### src/rtl/pla_seq_eval.sv
// pla_seq_eval: run-time programmable sum-of-products evaluator.
// Cubes (mask/value/output plane) live in an unreset store; one cube is
// scanned per clock and its output bits are ORed into an accumulator.
//
// Handshakes: a transfer happens on a rising edge where valid and ready are
// both high. in_ready is high only in IDLE; out_valid is high only in HOLD,
// where out_y is stable until out_ready is seen. out_ready may be high early.
module pla_seq_eval #(
    parameter int N_IN       = 10,
    parameter int N_OUT      = 1,
    parameter int N_CUBES    = 64,
    parameter int EARLY_EXIT = 1,
    localparam int AW = (N_CUBES > 1) ? $clog2(N_CUBES) : 1,
    localparam int CW = $clog2(N_CUBES + 1)
) (
    input  logic              clk,
    input  logic              rst,
    input  logic              cfg_we,
    input  logic [AW-1:0]     cfg_addr,
    input  logic [N_IN-1:0]   cfg_mask,
    input  logic [N_IN-1:0]   cfg_val,
    input  logic [N_OUT-1:0]  cfg_out,
    input  logic              cfg_cnt_we,
    input  logic [CW-1:0]     cfg_cnt,
    output logic              cfg_err,
    input  logic              in_valid,
    output logic              in_ready,
    input  logic [N_IN-1:0]   in_x,
    output logic              out_valid,
    input  logic              out_ready,
    output logic [N_OUT-1:0]  out_y,
    output logic              busy,
    output logic [1:0]        dbg_state
);

    localparam logic [1:0] ST_IDLE = 2'd0;
    localparam logic [1:0] ST_SCAN = 2'd1;
    localparam logic [1:0] ST_HOLD = 2'd2;

    localparam logic [CW-1:0] MAX_CNT = CW'(N_CUBES);
    localparam logic [AW:0]   DEPTH   = (AW + 1)'(N_CUBES);

    logic [1:0]       state_q, state_d;
    logic [CW-1:0]    idx_q, idx_d;
    logic [CW-1:0]    cnt_q, cnt_d;
    logic [N_OUT-1:0] acc_q, acc_d;
    logic [N_IN-1:0]  x_q, x_d;
    logic             err_q, err_d;

    logic [N_IN-1:0]  mask_mem [N_CUBES];
    logic [N_IN-1:0]  val_mem  [N_CUBES];
    logic [N_OUT-1:0] out_mem  [N_CUBES];

    logic             idle;
    logic             addr_ok;
    logic             cube_wr;
    logic [CW-1:0]    cnt_clamped;
    logic [CW-1:0]    cnt_eff;
    logic [AW-1:0]    rd_idx;
    logic             cube_hit;
    logic [N_OUT-1:0] acc_scan;
    logic             last_cube;
    logic             ee_done;

    // Out-of-range addresses can only occur when the depth is not a power of two.
    generate
        if (N_CUBES == (1 << AW)) begin : g_addr_pow2
            assign addr_ok = 1'b1;
        end else begin : g_addr_chk
            assign addr_ok = ({1'b0, cfg_addr} < DEPTH);
        end
    endgenerate

    assign idle        = (state_q == ST_IDLE);
    assign cube_wr     = idle & cfg_we & addr_ok;
    assign cnt_clamped = (cfg_cnt > MAX_CNT) ? MAX_CNT : cfg_cnt;
    // A count written in the accept cycle already governs that transaction.
    assign cnt_eff     = (idle & cfg_cnt_we) ? cnt_clamped : cnt_q;

    assign rd_idx    = idx_q[AW-1:0];
    assign cube_hit  = (((x_q ^ val_mem[rd_idx]) & mask_mem[rd_idx]) == '0);
    assign acc_scan  = acc_q | (cube_hit ? out_mem[rd_idx] : '0);
    assign last_cube = (idx_q == (cnt_q - CW'(1)));
    assign ee_done   = (EARLY_EXIT != 0) && (&acc_scan);

    // Cube store: written only while idle, never reset (count guards it).
    always_ff @(posedge clk) begin
        if (cube_wr) begin
            mask_mem[cfg_addr] <= cfg_mask;
            val_mem[cfg_addr]  <= cfg_val;
            out_mem[cfg_addr]  <= cfg_out;
        end
    end

    // Next-state logic for the IDLE/SCAN/HOLD controller and config handling.
    always_comb begin
        state_d = state_q;
        idx_d   = idx_q;
        acc_d   = acc_q;
        x_d     = x_q;
        cnt_d   = (idle & cfg_cnt_we) ? cnt_clamped : cnt_q;
        err_d   = ((cfg_we | cfg_cnt_we) & ~idle) | (cfg_we & idle & ~addr_ok);
        case (state_q)
            ST_IDLE: begin
                if (in_valid) begin
                    x_d     = in_x;
                    acc_d   = '0;
                    idx_d   = '0;
                    state_d = (cnt_eff != '0) ? ST_SCAN : ST_HOLD;
                end
            end
            ST_SCAN: begin
                acc_d = acc_scan;
                idx_d = idx_q + CW'(1);
                if (last_cube || ee_done) begin
                    state_d = ST_HOLD;
                end
            end
            ST_HOLD: begin
                if (out_ready) begin
                    state_d = ST_IDLE;
                end
            end
            default: begin
                state_d = ST_IDLE;
            end
        endcase
    end

    // State registers with synchronous reset; reset aborts any transaction.
    always_ff @(posedge clk) begin
        if (rst) begin
            state_q <= ST_IDLE;
            idx_q   <= '0;
            cnt_q   <= '0;
            acc_q   <= '0;
            x_q     <= '0;
            err_q   <= 1'b0;
        end else begin
            state_q <= state_d;
            idx_q   <= idx_d;
            cnt_q   <= cnt_d;
            acc_q   <= acc_d;
            x_q     <= x_d;
            err_q   <= err_d;
        end
    end

    assign in_ready  = idle;
    assign out_valid = (state_q == ST_HOLD);
    assign out_y     = acc_q;
    assign busy      = ~idle;
    assign cfg_err   = err_q;
    assign dbg_state = state_q;

endmodule

### config.mk
export PLATFORM = asap7
export DESIGN_NAME = pla_seq_eval
export DESIGN_NICKNAME = d
export VERILOG_FILES = /design/src/rtl/pla_seq_eval.sv
export SDC_FILE = /design/constraint.sdc
export NUM_CORES = 1
export LEC_CHECK = 0
export BUFFER_PORTS_ARGS = -buffer_cell BUFx2_ASAP7_75t_R
export CAP_MARGIN = 20
export CORE_ASPECT_RATIO = 0.6
export CORE_UTILIZATION = 54
export CORNER = TC
export DETAILED_ROUTE_END_ITERATION = 16
export PLACE_DENSITY_LB_ADDON = 0.12
export SYNTH_ARGS = -nofsm -noshare
export SYNTH_HDL_FRONTEND = slang
export SYNTH_SLANG_ARGS = --single-unit
### constraint.sdc
# times in ps, capacitances in fF
create_clock -name clk -period 1110 [get_ports clk]
set_input_delay 166.5 -clock clk [delete_from_list [all_inputs] [get_ports clk]]
set_output_delay 166.5 -clock clk [all_outputs]
set_load 0.5 [all_outputs]
### asap7_excerpts/config.mk
# From asap7/config.mk (excerpt)
# The design's config.mk overrides what is set with ?=.
export DONT_USE_CELLS          = *x1p*_ASAP7* *xp*_ASAP7*
export DONT_USE_CELLS          += SDF* ICG*
export PLACE_DENSITY ?= 0.60
export MIN_ROUTING_LAYER       ?= M2
export MIN_CLK_ROUTING_LAYER   ?= M4
export MAX_ROUTING_LAYER       ?= M7
### asap7_excerpts/tech.lef
# From asap7/lef/asap7_tech_1x_201209.lef (excerpt)
LAYER M1
  TYPE ROUTING ;
  DIRECTION VERTICAL ;
  PITCH 0.036 ;
  WIDTH 0.018 ;
END M1
LAYER M2
  TYPE ROUTING ;
  DIRECTION HORIZONTAL ;
  WIDTH 0.018 ;
  PITCH 0.045 0.036 ;
END M2
LAYER M3
  TYPE ROUTING ;
  DIRECTION VERTICAL ;
  PITCH 0.036 ;
  WIDTH 0.018 ;
END M3
LAYER M4
  TYPE ROUTING ;
  DIRECTION HORIZONTAL ;
  PITCH 0.048 ;
  WIDTH 0.024 ;
END M4
LAYER M5
  TYPE ROUTING ;
  DIRECTION VERTICAL ;
  PITCH 0.048 ;
  WIDTH 0.024 ;
END M5
LAYER M6
  TYPE ROUTING ;
  DIRECTION HORIZONTAL ;
  PITCH 0.064 ;
  WIDTH 0.032 ;
END M6
LAYER M7
  TYPE ROUTING ;
  DIRECTION VERTICAL ;
  PITCH 0.064 ;
  WIDTH 0.032 ;
  TYPE ROUTING ;
  DIRECTION VERTICAL ;
END M7
# From asap7/lef/asap7sc7p5t_28_R_1x_220121a.lef (excerpt)
SITE asap7sc7p5t
  CLASS CORE ;
  SIZE 0.054 BY 0.270 ;
END asap7sc7p5t
### asap7_excerpts/setRC.tcl
# From asap7/setRC.tcl (excerpt)
# Resistance in kohm and capacitance in fF, per um of wire. Final timing uses extracted values instead.
set_layer_rc -layer M2 -resistance 4.62311E-02 -capacitance 1.84542E-01
set_layer_rc -layer M3 -resistance 3.63251E-02 -capacitance 1.53955E-01
set_layer_rc -layer M4 -resistance 2.03083E-02 -capacitance 1.89434E-01
set_layer_rc -layer M5 -resistance 1.93005E-02 -capacitance 1.71593E-01
set_layer_rc -layer M6 -resistance 1.18619E-02 -capacitance 1.76146E-01
set_layer_rc -layer M7 -resistance 1.25311E-02 -capacitance 1.47030E-01
set_wire_rc -signal -resistance 3.23151E-02 -capacitance 1.73323E-01
set_wire_rc -clock -resistance 5.13971E-02 -capacitance 1.44549E-01
### asap7_excerpts/cells.lib
/* An excerpt, not the whole library; the values are those that the flow read. It holds, for a
   selection of cell families, the type with the most total area after synthesis of run 1. Some
   cells of the worst setup path after layout of run 1 are included. Some of that path's arcs have
   their delay table, with only the index points near the path's slews and loads. Of an arc's
   conditions, only those that set its delay on the path are kept. Further tables are examples, with
   their first few index points only. Units and nominal conditions, the same in each file, are given
   once. Other cells, attributes and tables are omitted. */
/* asap7/lib/NLDM/asap7sc7p5t_AO_RVT_TT_nldm_211120.lib.gz */
library (asap7sc7p5t_AO_RVT_TT_nldm_211120) {
  delay_model : table_lookup;
  capacitive_load_unit (1,ff);
  leakage_power_unit : "1pW";
  time_unit : "1ps";
  voltage_unit : "1V";
  nom_temperature : 25;
  nom_voltage : 0.7;
  operating_conditions (PVT_0P7V_25C) {
    process : 1;
    temperature : 25;
    voltage : 0.7;
  }
  lu_table_template (delay_template_7x7_x1) {
    variable_1 : input_net_transition;
    variable_2 : total_output_net_capacitance;
  }
  power_lut_template (power_template_7x7_x1) {
    variable_1 : input_transition_time;
    variable_2 : total_output_net_capacitance;
  }
  cell (AO21x1_ASAP7_75t_R) {
    area : 0.08748;
    leakage_power () {
      value : 121.333;
    }
    pin (Y) {
      direction : output;
      function : "(A1 * A2) + (B)";
      internal_power () {
        related_pin : "B";
        when : "(!A1 * !A2)";
        rise_power (power_template_7x7_x1) {
          index_1 ("5, 10");
          index_2 ("0.72, 1.44");
          values ( \
            "0.101072, 0.105126", \
            "0.096912, 0.100737" \
          );
        }
      }
    }
    pin (A1) {
      direction : input;
      capacitance : 0.556025;
      rise_capacitance : 0.556025;
      fall_capacitance : 0.547479;
    }
    pin (A2) {
      direction : input;
      capacitance : 0.57002;
      rise_capacitance : 0.57002;
      fall_capacitance : 0.56961;
    }
    pin (B) {
      direction : input;
      capacitance : 0.570737;
      rise_capacitance : 0.56451;
      fall_capacitance : 0.570737;
    }
  }
  cell (AO32x1_ASAP7_75t_R) {
    area : 0.11664;
    pin (Y) {
      direction : output;
      function : "(A1 * A2 * A3) + (B1 * B2)";
      timing () {
        related_pin : "B2";
        timing_sense : positive_unate;
        timing_type : combinational;
        when : "(A1 * A2 * !A3 * B1)";
        cell_fall (delay_template_7x7_x1) {
          index_1 ("20, 40, 80");
          index_2 ("1.44, 2.88, 5.76");
          values ( \
            "36.674, 42.4203, 52.5362", \
            "43.3726, 49.0534, 59.1734", \
            "54.0789, 59.9795, 70.2046" \
          );
        }
      }
    }
    pin (A1) {
      direction : input;
      capacitance : 0.502399;
      rise_capacitance : 0.498511;
      fall_capacitance : 0.502399;
    }
    pin (A2) {
      direction : input;
      capacitance : 0.416872;
      rise_capacitance : 0.416872;
      fall_capacitance : 0.413182;
    }
    pin (A3) {
      direction : input;
      capacitance : 0.465327;
      rise_capacitance : 0.465327;
      fall_capacitance : 0.461051;
    }
    pin (B1) {
      direction : input;
      capacitance : 0.443051;
      rise_capacitance : 0.443051;
      fall_capacitance : 0.443037;
    }
    pin (B2) {
      direction : input;
      capacitance : 0.401133;
      rise_capacitance : 0.401133;
      fall_capacitance : 0.395474;
    }
  }
}
/* asap7/lib/NLDM/asap7sc7p5t_INVBUF_RVT_TT_nldm_220122.lib.gz */
library (asap7sc7p5t_INVBUF_RVT_TT_nldm_211120) {
  lu_table_template (delay_template_7x7_x1) {
    variable_1 : input_net_transition;
    variable_2 : total_output_net_capacitance;
  }
  cell (BUFx10_ASAP7_75t_R) {
    area : 0.20412;
    pin (Y) {
      direction : output;
      function : "A";
      timing () {
        related_pin : "A";
        timing_sense : positive_unate;
        timing_type : combinational;
        cell_fall (delay_template_7x7_x1) {
          index_1 ("80, 160, 320");
          index_2 ("23.04, 46.08, 92.16, 184.32");
          values ( \
            "53.2207, 61.8474, 77.7196, 108.656", \
            "68.6556, 77.7016, 93.6286, 124.613", \
            "89.6327, 99.3516, 115.726, 146.59" \
          );
        }
      }
    }
    pin (A) {
      direction : input;
      capacitance : 1.20694;
      rise_capacitance : 1.20694;
      fall_capacitance : 1.20673;
    }
  }
  cell (INVx11_ASAP7_75t_R) {
    area : 0.18954;
    pin (Y) {
      direction : output;
      function : "!A";
      timing () {
        related_pin : "A";
        timing_sense : negative_unate;
        timing_type : combinational;
        cell_fall (delay_template_7x7_x1) {
          index_1 ("160, 320");
          index_2 ("46.08, 92.16, 184.32");
          values ( \
            "54.1559, 78.6057, 114.146", \
            "72.0273, 105.594, 154.475" \
          );
        }
      }
    }
    pin (A) {
      direction : input;
      capacitance : 6.33283;
      rise_capacitance : 6.33283;
      fall_capacitance : 6.32565;
    }
  }
}
/* asap7/lib/NLDM/asap7sc7p5t_OA_RVT_TT_nldm_211120.lib.gz */
library (asap7sc7p5t_OA_RVT_TT_nldm_211120) {
  lu_table_template (delay_template_7x7_x1) {
    variable_1 : input_net_transition;
    variable_2 : total_output_net_capacitance;
  }
  cell (OA211x2_ASAP7_75t_R) {
    area : 0.11664;
    pin (Y) {
      direction : output;
      function : "(A1 * B * C) + (A2 * B * C)";
      timing () {
        related_pin : "A2";
        timing_sense : positive_unate;
        timing_type : combinational;
        cell_fall (delay_template_7x7_x1) {
          index_1 ("20, 40");
          index_2 ("1.44, 2.88, 5.76");
          values ( \
            "35.7935, 39.7477, 46.1009", \
            "42.454, 46.3592, 52.7151" \
          );
        }
      }
    }
    pin (A1) {
      direction : input;
      capacitance : 0.488092;
      rise_capacitance : 0.483123;
      fall_capacitance : 0.488092;
    }
    pin (A2) {
      direction : input;
      capacitance : 0.516908;
      rise_capacitance : 0.516651;
      fall_capacitance : 0.516908;
    }
    pin (B) {
      direction : input;
      capacitance : 0.393812;
      rise_capacitance : 0.393812;
      fall_capacitance : 0.387549;
    }
    pin (C) {
      direction : input;
      capacitance : 0.404454;
      rise_capacitance : 0.404454;
      fall_capacitance : 0.395856;
    }
  }
}
/* asap7/lib/NLDM/asap7sc7p5t_SEQ_RVT_TT_nldm_220123.lib */
library (asap7sc7p5t_SEQ_RVT_TT_nldm_220123) {
  lu_table_template (delay_template_7x7) {
    variable_1 : input_net_transition;
    variable_2 : total_output_net_capacitance;
  }
  power_lut_template (passive_power_template_7x1) {
    variable_1 : input_transition_time;
  }
  cell (DFFHQNx1_ASAP7_75t_R) {
    area : 0.2916;
    leakage_power () {
      value : 229.737;
    }
    pin (QN) {
      direction : output;
      function : "IQN";
    }
    pin (CLK) {
      direction : input;
      capacitance : 0.474736;
      rise_capacitance : 0.474467;
      fall_capacitance : 0.474736;
      internal_power () {
        when : "(!D * !QN)";
        fall_power (passive_power_template_7x1) {
          index_1 ("5, 10, 20");
          values ( \
            "0.573837, 0.570405, 0.564506" \
          );
        }
      }
    }
    pin (D) {
      direction : input;
      capacitance : 0.558822;
      rise_capacitance : 0.558822;
      fall_capacitance : 0.555706;
    }
    ff (IQN,IQNN) {
      clocked_on : "CLK";
      next_state : "!D";
    }
  }
  cell (DFFHQNx3_ASAP7_75t_R) {
    area : 0.32076;
    pin (QN) {
      direction : output;
      function : "IQN";
      timing () {
        related_pin : "CLK";
        timing_sense : non_unate;
        timing_type : rising_edge;
        cell_rise (delay_template_7x7) {
          index_1 ("10, 20");
          index_2 ("23.04, 46.08, 92.16");
          values ( \
            "104.279, 136.909, 198.635", \
            "107.512, 140.142, 201.869" \
          );
        }
      }
    }
    pin (CLK) {
      direction : input;
      capacitance : 0.475262;
      rise_capacitance : 0.475262;
      fall_capacitance : 0.474992;
    }
    pin (D) {
      direction : input;
      capacitance : 0.55868;
      rise_capacitance : 0.55868;
      fall_capacitance : 0.555974;
    }
    ff (IQN,IQNN) {
      clocked_on : "CLK";
      next_state : "!D";
    }
  }
}
/* asap7/lib/NLDM/asap7sc7p5t_SIMPLE_RVT_TT_nldm_211120.lib.gz */
library (asap7sc7p5t_SIMPLE_RVT_TT_nldm_211120) {
  cell (NOR2x1_ASAP7_75t_R) {
    area : 0.08748;
    leakage_power () {
      value : 82.0628;
    }
    pin (Y) {
      direction : output;
      function : "(!A * !B)";
    }
    pin (A) {
      direction : input;
      capacitance : 1.00136;
      rise_capacitance : 0.963743;
      fall_capacitance : 1.00136;
    }
    pin (B) {
      direction : input;
      capacitance : 1.01718;
      rise_capacitance : 1.01718;
      fall_capacitance : 1.01471;
    }
  }
}
## The excerpt's cells in the synthesized netlist of run 1

Cells by type:

| cell type | count | area of all instances (um^2) |
|---|---|---|
| DFFHQNx1 | 1378 | 401.825 |
| AO21x1 | 1422 | 124.397 |
| NOR2x1 | 1363 | 119.235 |
| OA211x2 | 542 | 63.219 |
| AO32x1 | 6 | 0.700 |
| types not in the excerpt (33) | 2704 | 217.344 |
| all cells | 7415 | 926.719 |

## Worst setup path after layout of run 1, arc by arc

Extracted parasitics: loads include the wires, and delays are computed at the effective capacitance, not at the whole load.

- Kind: register to register
- Clock arrival at the launching flip-flop: 99.6 ps

Arcs:

| cell type | pins | edge in and out | input wire delay (ps) | slew at the input (ps) | load (fF) | cell delay (ps) | arrival at the output (ps) |
|---|---|---|---|---|---|---|---|
| DFFHQNx3 | CLK -> QN | rise -> rise | 0.0 | 17.3 | 54.01 | 141.2 | 240.8 |
| INVx11 | A -> Y | rise -> fall | 6.2 | 190.9 | 101.22 | 62.7 | 309.8 |
| BUFx10 | A -> Y | fall -> fall | 85.2 | 286.7 | 56.40 | 93.6 | 488.6 |
| AND2x2 | A -> Y | fall -> fall | 6.1 | 63.1 | 1.96 | 39.0 | 533.6 |
| OA211x2 | B -> Y | fall -> fall | 0.1 | 14.4 | 0.66 | 36.1 | 569.8 |
| OR4x1 | C -> Y | fall -> fall | 0.1 | 18.2 | 3.52 | 51.2 | 621.0 |
| OA211x2 | A2 -> Y | fall -> fall | 1.8 | 35.3 | 2.69 | 43.9 | 666.7 |
| AO32x1 | B2 -> Y | fall -> fall | 1.0 | 21.8 | 1.53 | 37.5 | 705.3 |
| XNOR2x2 | B -> Y | fall -> fall | 0.4 | 17.5 | 0.66 | 27.2 | 732.8 |
| OA21x2 | B -> Y | fall -> fall | 0.0 | 9.8 | 0.67 | 17.0 | 749.9 |
| OR5x1 | E -> Y | fall -> fall | 0.1 | 9.1 | 1.20 | 49.3 | 799.3 |
| OA31x2 | A1 -> Y | fall -> fall | 0.1 | 19.7 | 5.61 | 35.3 | 834.7 |
| AO32x1 | A3 -> Y | fall -> fall | 2.4 | 30.7 | 0.65 | 36.4 | 873.4 |

- Arrival time: 873.5 ps
- Data required time: 1202.0 ps
- Slack: 328.5 ps

==> results by group, run 1 <==
STA
  – Worst hold slack: 71.5 ps
  – Max Slew Vio Count: 36
  – Setup tns final: 0 ps
  – Maximum clock rate: 1280 MHz
  – Final period util: 70.4%
  – Tmin final: 781 ps
  – Endpoints failing hold: 0
  – Clk_skew: 11.7 ps
  – Setup Viol. Count Final: 0
  – Worst slew margin: -8.60%
  – RSZ-0062 raised after global routing: no
  – Worst slew pin tran: 348 ps

Placed design
  – Placer congestion estimate: 0.602
  – PortBufs: 56
  – Detailed placer's ending HPWL: 14500 microns
  – Post-DP Area: 898 sq um

Detailed routing
  – WL final: 24100 microns
  – Vias/cell: 8.68
  – Residual DRC: 0
  – Pre-antenna DRT Iters: 5
  – Initial DRC Count: 1902
  – Final antenna-violating net count: 0
  – WL per Instance: 3.28 microns
  – Number of vias in the routed layout: 63772

Setup path
  – Max stage delay on crit path: 141 ps
  – Buf+Inv Stages, Crit Path: 2
  – Critical Path RT: 1202 ps
  – Crit Path Max Fanout: 103
  – Crit-path slowest cell: DFFHQNx3
  – Critical path endpoint category: register
  – Worst EP arrival: 874 ps
  – Flop2flop setup slack: 329 ps
  – Startpoint Class: register
  – CP Class: register to register
  – Cells along the critical path: INVx11, BUFx10, AND2x2, OA211x2, OR4x1, OA211x2, AO32x1, XNOR2x2, OA21x2, OR5x1, OA31x2, AO32x1
  – Largest delay contributor family on the critical path: compound AO/OA/AOI/OAI gates

Yosys
  – Syn_area_per_cell: 0.125 sq um
  – Simple-gate area share of the yosys netlist: 24.8%
  – Number of distinct library cells after synthesis: 38
  – Register area share after synthesis: 43.4%
  – Compound-Gate Fraction of Synth Area: 23.0%
  – #FFs+latches synth: 1378
  – Combinational family with the most area after synthesis: simple AND/OR/NAND/NOR gates
  – Xor/xnor cell area share of the yosys netlist: 0.472%
  – Adder-Cell Fraction of Synth Area: 0%
  – Main synth FF type: DFFHQNx1
  – Syn nets: 7465
  – Cell area after synthesis: 927 sq um
  – Ys Warns: 1
  – Syn Inst Count: 7415
  – Post-synth ARST share: 0%

Floorplanning
  – Initial Utilization: 54.5%
  – CORE AREA: 1700 sq um
  – Io pins: 57
  – Die area: 1890 sq um
  – FP Rows: 118
  – Die W: 55.5 microns
  – Die height: 34.1 microns

Clock tree
  – H-tree depth: 3
  – Post-CTS setup buffers: 0
  – Sink Count: 1378
  – Hold-fix buffers, CTS: 0
  – Cts bufs inserted: 69
  – Clock latency on the worst-skew pair: 106 ps
  – CTS root buffer: BUFx16f
  – Clock-pin slew on the worst setup and hold paths: 17 ps
  – TritonCTS clock tree: built
  – Longest Clk Path Bufs: 3
  – Post_cts resized: 0

Global route
  – Largest net degree at the start of global routing: 130
  – GRT Total Usage: 14.8%
  – Grt total ovfl: 0
  – Vias in the first global route: 52950
  – First-pass GRT wire length: 34000 microns

Power
  – Leakage power total: 802 nW
  – P per Cell Area: 6040 nW/um^2
  – Tot Pwr: 5.66 mW
  – Peak VDD IR: 3.12 mV

Cells and area
  – Commonest non-fill, non-tap cell in the layout: AO21x1
  – Fraction of layout cells with a size suffix above 1: 16.2%
  – Layout Area Growth over Synthesis: 1.17%
  – Ant. Diodes: 0
  – Most frequent cells in the layout: AO21x1 (1422), DFFHQNx1 (1374), NOR2x1 (1363), NAND2x1 (772), OA211x2 (542)
  – Nets: 6989
  – Design Area, Final: 938 sq um

Run
  – Max cap viols: 0

Hold path
  – Hold Path Class: register to register

Outcome
  – Run status: complete, but fails checks
  – Failing checks: max-slew violations
cells by family (layout without fill, tap and decap cells):
family	Yosys count	after routing
xor+xnor	27	27
flops	1378	1378
simple gates	2610	2610
compound gates	2158	2158
buf+inv	1242	817
registers in the layout (all words and copies together) (netlist names), named ones only:
| name | cells |
|---|---|
| mask_mem | 640 |
| val_mem | 640 |
| out_mem | 64 |
| x_q | 10 |
| cnt_q | 7 |
| idx_q | 7 |
| dbg_state | 2 |
| cfg_err | 1 |
| out_y | 1 |
cell usage after synthesis (all sizes together), types with 3 or more instances:
cell type,count,area (sq um)
OR2,34,2.97
AO221,5,0.729
AO21,1422,124
AOI211,11,1.92
AND3,93,8.14
AO32,6,0.700
INV,526,23.0
OA33,14,2.04
OR4,64,6.53
AOI21,14,1.63
OA22,4,0.583
XOR2,9,1.44
NAND2,772,67.5
OAI21,16,1.87
NOR2,1364,119
OR5,6,0.700
OA211,542,63.2
DFFHQN,1378,402
OR3,157,13.7
OA21,58,5.92
XNOR2,18,2.93
AO33,63,9.19
AND2,92,8.05
BUF,716,54.6
NOR3,3,0.481
AND4,23,2.35
cell type report:
cell class / instances / area [sq um]
clock buffers: 112 / 36.5
clock inverters: 10 / 1.59
fillers: 8685 / 764
inverters: 526 / 23.2
multi-input cells: 4795 / 447
flip-flops and latches: 1378 / 402
well taps: 356 / 10.4
repair buffers: 169 / 16.8
routing by layer:
layer  track usage [%]  vias to the layer above  routed length, microns
M1                   -                    23515                       -
M6                   0                        0                       4
M3                25.9                     4410                    9940
M2                38.8                    35548                    9920
M7                   0                        -                       0
M4                6.28                      295                    3780
M5                1.86                        4                     422
stage by stage:
stage	setup WS (ps)	std cells	util, %
after floorplan	664	7415	-
after global placement	359	7219	52.8
after detailed placement	358	7219	52.8
after CTS	354	7341	55.0
after global routing	321	7346	55.1
final	329	7346	55.1
power by group:
part	total (mW)	switching, mW	internal, mW
clock network	1.25	0.521	0.732
logic	1.67	0.691	0.974
registers	2.74	0.394	2.35
worst paths after layout:
| path | to | startpoint | depth (start not counted) |
|---|---|---|---|
| worst min register to register | val_mem[48][9] | val_mem[48][9] | 2 |
| worst max register to register | dbg_state[0] | register | 12 |
| worst max-delay path | dbg_state[0] | register | 12 |
| worst min-delay path | val_mem[48][9] | val_mem[48][9] | 2 |
worst min-delay path, stage by stage, from the launching register on:
cell      delay, ps
DFFHQNx1         53
NOR2x1           13
AO21x1           19
No activity file was read; power rests on OpenSTA's default activity.
==> run 2: changes to the inputs <==
clock period = 630 ps   (was 1110 ps; I/O delays follow)
==> run 2 against run 1 <==
The run now ends clean. Critical endpoint unchanged. Die area is the same. Clock power grew 82%. Design area grew 1.3%. Final cell count grew 1.2%. Largest cell class unchanged. Worst hold slack lost 55 ps. Total power grew 78%. Critical path depth shrank 2. Setup slack lost 320 ps. Wire length shrank 0.42%.
==> results by group, run 2 (same netlist as run 1, synthesis figures left out) <==
Outcome
  – Run status: completed

STA
  – Clk_skew: 15.5 ps
  – Setup Viol. Count Final: 0
  – Worst slew pin tran: 304 ps
  – Tmin final: 623 ps
  – Worst slew margin: 4.92%
  – Max Slew Vio Count: 0
  – Maximum clock rate: 1610 MHz
  – Setup tns final: 0 ps
  – RSZ-0062 raised after global routing: no
  – Final period util: 98.9%
  – Endpoints failing hold: 0

Placed design
  – PortBufs: 56
  – Post-DP Area: 908 sq um
  – Placed cell count: 7301
  – Placer congestion estimate: 0.625
  – Detailed placer's ending HPWL: 15000 microns

Floorplanning
  – Die W: 55.5 microns
  – Die height: 34.1 microns
  – CORE AREA: 1700 sq um
  – Initial Utilization: 54.5%
  – Die area: 1890 sq um
  – FP Rows: 118
  – Io pins: 57

Cells and area
  – Design Area, Final: 950 sq um
  – Layout Area Growth over Synthesis: 2.49%
  – Reg area: 402 sq um
  – Ant. Diodes: 0
  – Fraction of layout cells with a size suffix above 1: 17.2%
  – Largest registers: mask_mem (640), val_mem (640), out_mem (64)
  – Most frequent cells in the layout: AO21x1 (1422), DFFHQNx1 (1374), NOR2x1 (1363), NAND2x1 (772), OA211x2 (542)
  – Nets: 7071
  – FILL cells: 8560
  – Non-Filler Instances: 7432
  – Commonest non-fill, non-tap cell in the layout: AO21x1
  – Area of the multi-input gates: 447 sq um

Detailed routing
  – Residual DRC: 0
  – Pre-antenna DRT Iters: 4
  – WL final: 24000 microns
  – Number of vias in the routed layout: 63742
  – Initial DRC Count: 1869
  – Final antenna-violating net count: 0
  – Vias/cell: 8.58
  – WL per Instance: 3.22 microns

Clock tree
  – Post_cts resized: 0
  – Clock-pin slew on the worst setup and hold paths: 26 ps
  – Cts bufs inserted: 68
  – Longest Clk Path Bufs: 3
  – CTS root buffer: BUFx16f
  – H-tree depth: 3
  – Hold-fix buffers, CTS: 0
  – Clock latency on the worst-skew pair: 107 ps
  – TritonCTS clock tree: built
  – Sink Count: 1378

Hold path
  – Hold Path Class: primary input to register
  – Hold path depth: 2

Setup path
  – Flop2flop setup slack: 7 ps
  – Critical path endpoint category: register
  – Worst EP arrival: 726 ps
  – Crit Path Max Fanout: 92
  – Reg2Reg Depth: 10
  – Startpoint Class: register
  – CP Class: register to register
  – Critical Path RT: 733 ps

Power
  – Tot Pwr: 10.1 mW
  – Leakage power total: 831 nW
  – Peak VDD IR: 5.24 mV
  – P per Cell Area: 10600 nW/um^2

Global route
  – Vias in the first global route: 52556
  – Grt total ovfl: 0
  – First-pass GRT wire length: 33700 microns
  – GRT Total Usage: 14.6%
  – Largest net degree at the start of global routing: 234

Run
  – Max cap viols: 0
run 2: final timing paths:
path,start,to
worst max register to register,register,dbg_state[0]
worst min-delay path,in_x[5],x_q[5]
worst max-delay path,register,dbg_state[0]
worst min register to register,mask_mem[6][1],mask_mem[6][1]
run 2: repair_timing:
item                                    in CTS  in global routing
endpoints found under the hold margin        0                  0
endpoints found under the setup margin       0                  3
setup buffers                                0                  2
run 2: layout make-up:
cell class / count / area share, %
flip-flops and latches: 1378 / 42.3
clock buffers: 116 / 4.00
well taps: 356 / 1.09
inverters: 526 / 2.45
multi-input cells: 4795 / 47.1
repair buffers: 252 / 2.86
clock inverters: 9 / 0.201
run 2: worst max-delay path, stage by stage, from the launching register on:
cell and delay, ps:
DFFHQNx3 100, BUFx24 47, OA211x2 83, OR4x1 67
OA22x2 43, AO32x1 31, XNOR2x2 26, AND3x1 18
OR4x1 37, OA31x2 34, AO32x1 36
run 2: per-stage QoR:
| step | hold WS (ps) | utilization (%) | worst slack [ps] |
|---|---|---|---|
| 2_1_floorplan | 68.5 | - | 184 |
| 3_3_place_gp | 70.8 | 53.4 | 47.7 |
| 3_5_place_dp | 70.7 | 53.4 | 50.7 |
| 4_1_cts | 6.87 | 55.7 | 35.2 |
| 5_1_grt | 10.2 | 55.8 | 11.7 |
| 6_report | 16.0 | 55.8 | 7.09 |
run 2: metal layers:
layer,track usage (%),wire length [microns],up-vias
M4,5.75,3540,328
M1,-,-,23682
M6,0.183,44,0
M3,26.5,10200,4200
M7,0,0,-
M5,1.78,411,14
M2,37.9,9750,35518
run 2: power breakdown:
part | switching (mW) | internal, mW | leakage (nW)
sequential | 0.687 | 4.14 | 308
clock | 0.925 | 1.34 | 61.9
combinational | 1.24 | 1.74 | 461
==> run 3: changes to the inputs <==
RECOVER_POWER = 50   (was not set)
==> run 3 against run 2 <==
Global-route usage did not move. Register-to-register slack barely moved. Via count barely moved. Wire length barely moved. Combinational power barely moved. Clock power barely moved. Sequential share of layout area rose by 0.051 points. Sequential power barely moved. Maximum frequency fell by 0.22%. Utilization fell by 0.067 points. Design area fell by 0.12%. Worst hold slack improved by 1.4 ps. Largest cell class unchanged. Largest power group unchanged.
==> results by group, run 3 (same netlist as run 1, synthesis figures left out) <==
Outcome
  – Run status: completed

Hold path
  – Hold wc startpoint: in_x[5]
  – Hold path depth: 2
  – Hold Path Sink: x_q[5]
  – Hold Path Class: primary input to register

Floorplanning
  – Die W: 55.5 microns
  – CORE AREA: 1700 sq um
  – Io pins: 57
  – Die area: 1890 sq um
  – Initial Utilization: 54.5%
  – FP Rows: 118
  – Die height: 34.1 microns

STA
  – Final period util: 99.1%
  – RSZ-0062 raised after global routing: no
  – Setup Viol. Count Final: 0
  – Worst slew margin: 4.33%
  – Maximum clock rate: 1600 MHz
  – Setup tns final: 0 ps
  – Endpoints failing hold: 0
  – Tmin final: 624 ps
  – Worst slew pin tran: 306 ps
  – Clk_skew: 14.1 ps
  – Max Slew Vio Count: 0

Setup path
  – R2r endpoint: dbg_state[0]
  – Crit Path Max Fanout: 125
  – CP Class: register to register
  – Critical path endpoint category: register
  – Worst EP arrival: 723 ps
  – Critical Path RT: 729 ps
  – Reg2Reg Depth: 13
  – Flop2flop setup slack: 6 ps
  – Startpoint Class: register

Run
  – Max cap viols: 0

Power
  – Logic gate share of total power: 29.5%
  – Tot Pwr: 10.1 mW
  – Leakage power total: 827 nW
  – Clock power frac: 22.5%
  – Int Pwr: 7.22 mW
  – P_sw: 2.85 mW
  – Flop pwr share: 47.9%
  – Peak VDD IR: 5.24 mV
  – Sw Share: 28.3%
  – P per Cell Area: 10600 nW/um^2

Placed design
  – PortBufs: 56
  – Detailed placer's ending HPWL: 15000 microns
  – Placer congestion estimate: 0.625
  – Post-DP Area: 908 sq um

Clock tree
  – TritonCTS clock tree: built
  – H-tree depth: 3
  – Clock-pin slew on the worst setup and hold paths: 20 ps
  – Clock latency on the worst-skew pair: 112 ps
  – Longest Clk Path Bufs: 3
  – CTS root buffer: BUFx16f
  – Cts bufs inserted: 68
  – Post_cts resized: 0
  – Sink Count: 1378

Cells and area
  – Design Area, Final: 949 sq um
  – Fraction of layout cells with a size suffix above 1: 17.2%
  – FILL cells: 8584
  – Largest registers: mask_mem (640), val_mem (640), out_mem (64)
  – Nets: 7071
  – Reg area: 402 sq um
  – Area of the multi-input gates: 447 sq um
  – Commonest non-fill, non-tap cell in the layout: AO21x1
  – Layout Area Growth over Synthesis: 2.37%
  – Most frequent cells in the layout: AO21x1 (1422), DFFHQNx1 (1374), NOR2x1 (1363), NAND2x1 (772), OA211x2 (542)
  – Ant. Diodes: 0

Global route
  – Largest net degree at the start of global routing: 234
  – GRT Total Usage: 14.6%
  – Grt total ovfl: 0
  – Vias in the first global route: 52556
  – First-pass GRT wire length: 33700 microns

Detailed routing
  – M4 wire length: 3500 microns
  – WL final: 24000 microns
  – Residual DRC: 0
  – WL M3: 10200 microns
  – DRT M2 WL: 9770 microns
  – Vias/cell: 8.57
  – WL per Instance: 3.23 microns
  – Final antenna-violating net count: 0
  – Pre-antenna DRT Iters: 4
  – Initial DRC Count: 1868
  – Number of vias in the routed layout: 63716
[run 3: cell types whose count changed in the layout (fill, tap and decap cells not counted)]
cell,previous run,this run
BUFx6f,50,40
BUFx3,133,105
BUFx2,68,106
[run 3: worst max-delay path, cell delays in order, from the launching register on]
cell and delay, ps:
DFFHQNx3 80, BUFx24 35, BUFx24 29, BUFx24 57
OA211x2 62, OR3x1 30, OA21x2 19, XNOR2x2 26
AND3x1 19, OR4x1 50, AO21x1 29, OR5x1 47
OA31x2 35, AO32x1 36
[run 3: timing repair]
action                                  4_1_cts  5_1_grt
setup buffers                                 0        2
endpoints found under the hold margin         0        0
hold buffers                                  0        0
endpoints found under the setup margin        0        3
[run 3: how the worst max path moves through the flow]
stage	cells after the start	end	startpoint	slack (ps)
final	13	dbg_state[0]	register	6
after detailed placement	11	dbg_state[0]	register	51
after floorplan	12	dbg_state[0]	register	184
after CTS	11	dbg_state[0]	register	35
after global routing	13	dbg_state[0]	register	12
after global placement	12	dbg_state[0]	register	48
[run 3: cell type report]
type / count / share of cell area, %
repair buffers: 252 / 2.74
flip-flops and latches: 1378 / 42.4
well taps: 356 / 1.09
clock inverters: 9 / 0.201
multi-input cells: 4795 / 47.1
inverters: 526 / 2.45
clock buffers: 116 / 4.01
[run 3: through the flow]
stage / hold slack [ps] / setup WS, ps / utilization (%) / std cells
after global routing: 10.2 / 11.7 / 55.8 / 7432
after global placement: 70.8 / 47.7 / 53.4 / 7301
after detailed placement: 70.7 / 50.7 / 53.4 / 7301
final: 17.4 / 5.74 / 55.8 / 7432
after CTS: 6.87 / 35.2 / 55.7 / 7426
after floorplan: 68.5 / 184 / - / 7415
[run 3: per-layer routing]
metal | GRT usage (%) | vias to the layer above | share of wire [%]
M7 | 0 | - | 0
M6 | 0.183 | 0 | 0.16
M5 | 1.78 | 9 | 1.7
M4 | 5.75 | 312 | 15
M3 | 26.5 | 4231 | 43
M2 | 37.9 | 35482 | 41
M1 | - | 23682 | -
[run 3: power by group through the flow]
stage	Combinational [mW]	Clock, mW	Sequential (mW)
2_1_floorplan	2.67	0	4.84
3_3_place_gp	2.91	0	4.91
6_report	2.97	2.27	4.82
4_1_cts	2.94	2.27	4.83
5_1_grt	3.10	2.34	4.87
3_5_place_dp	2.92	0	4.91
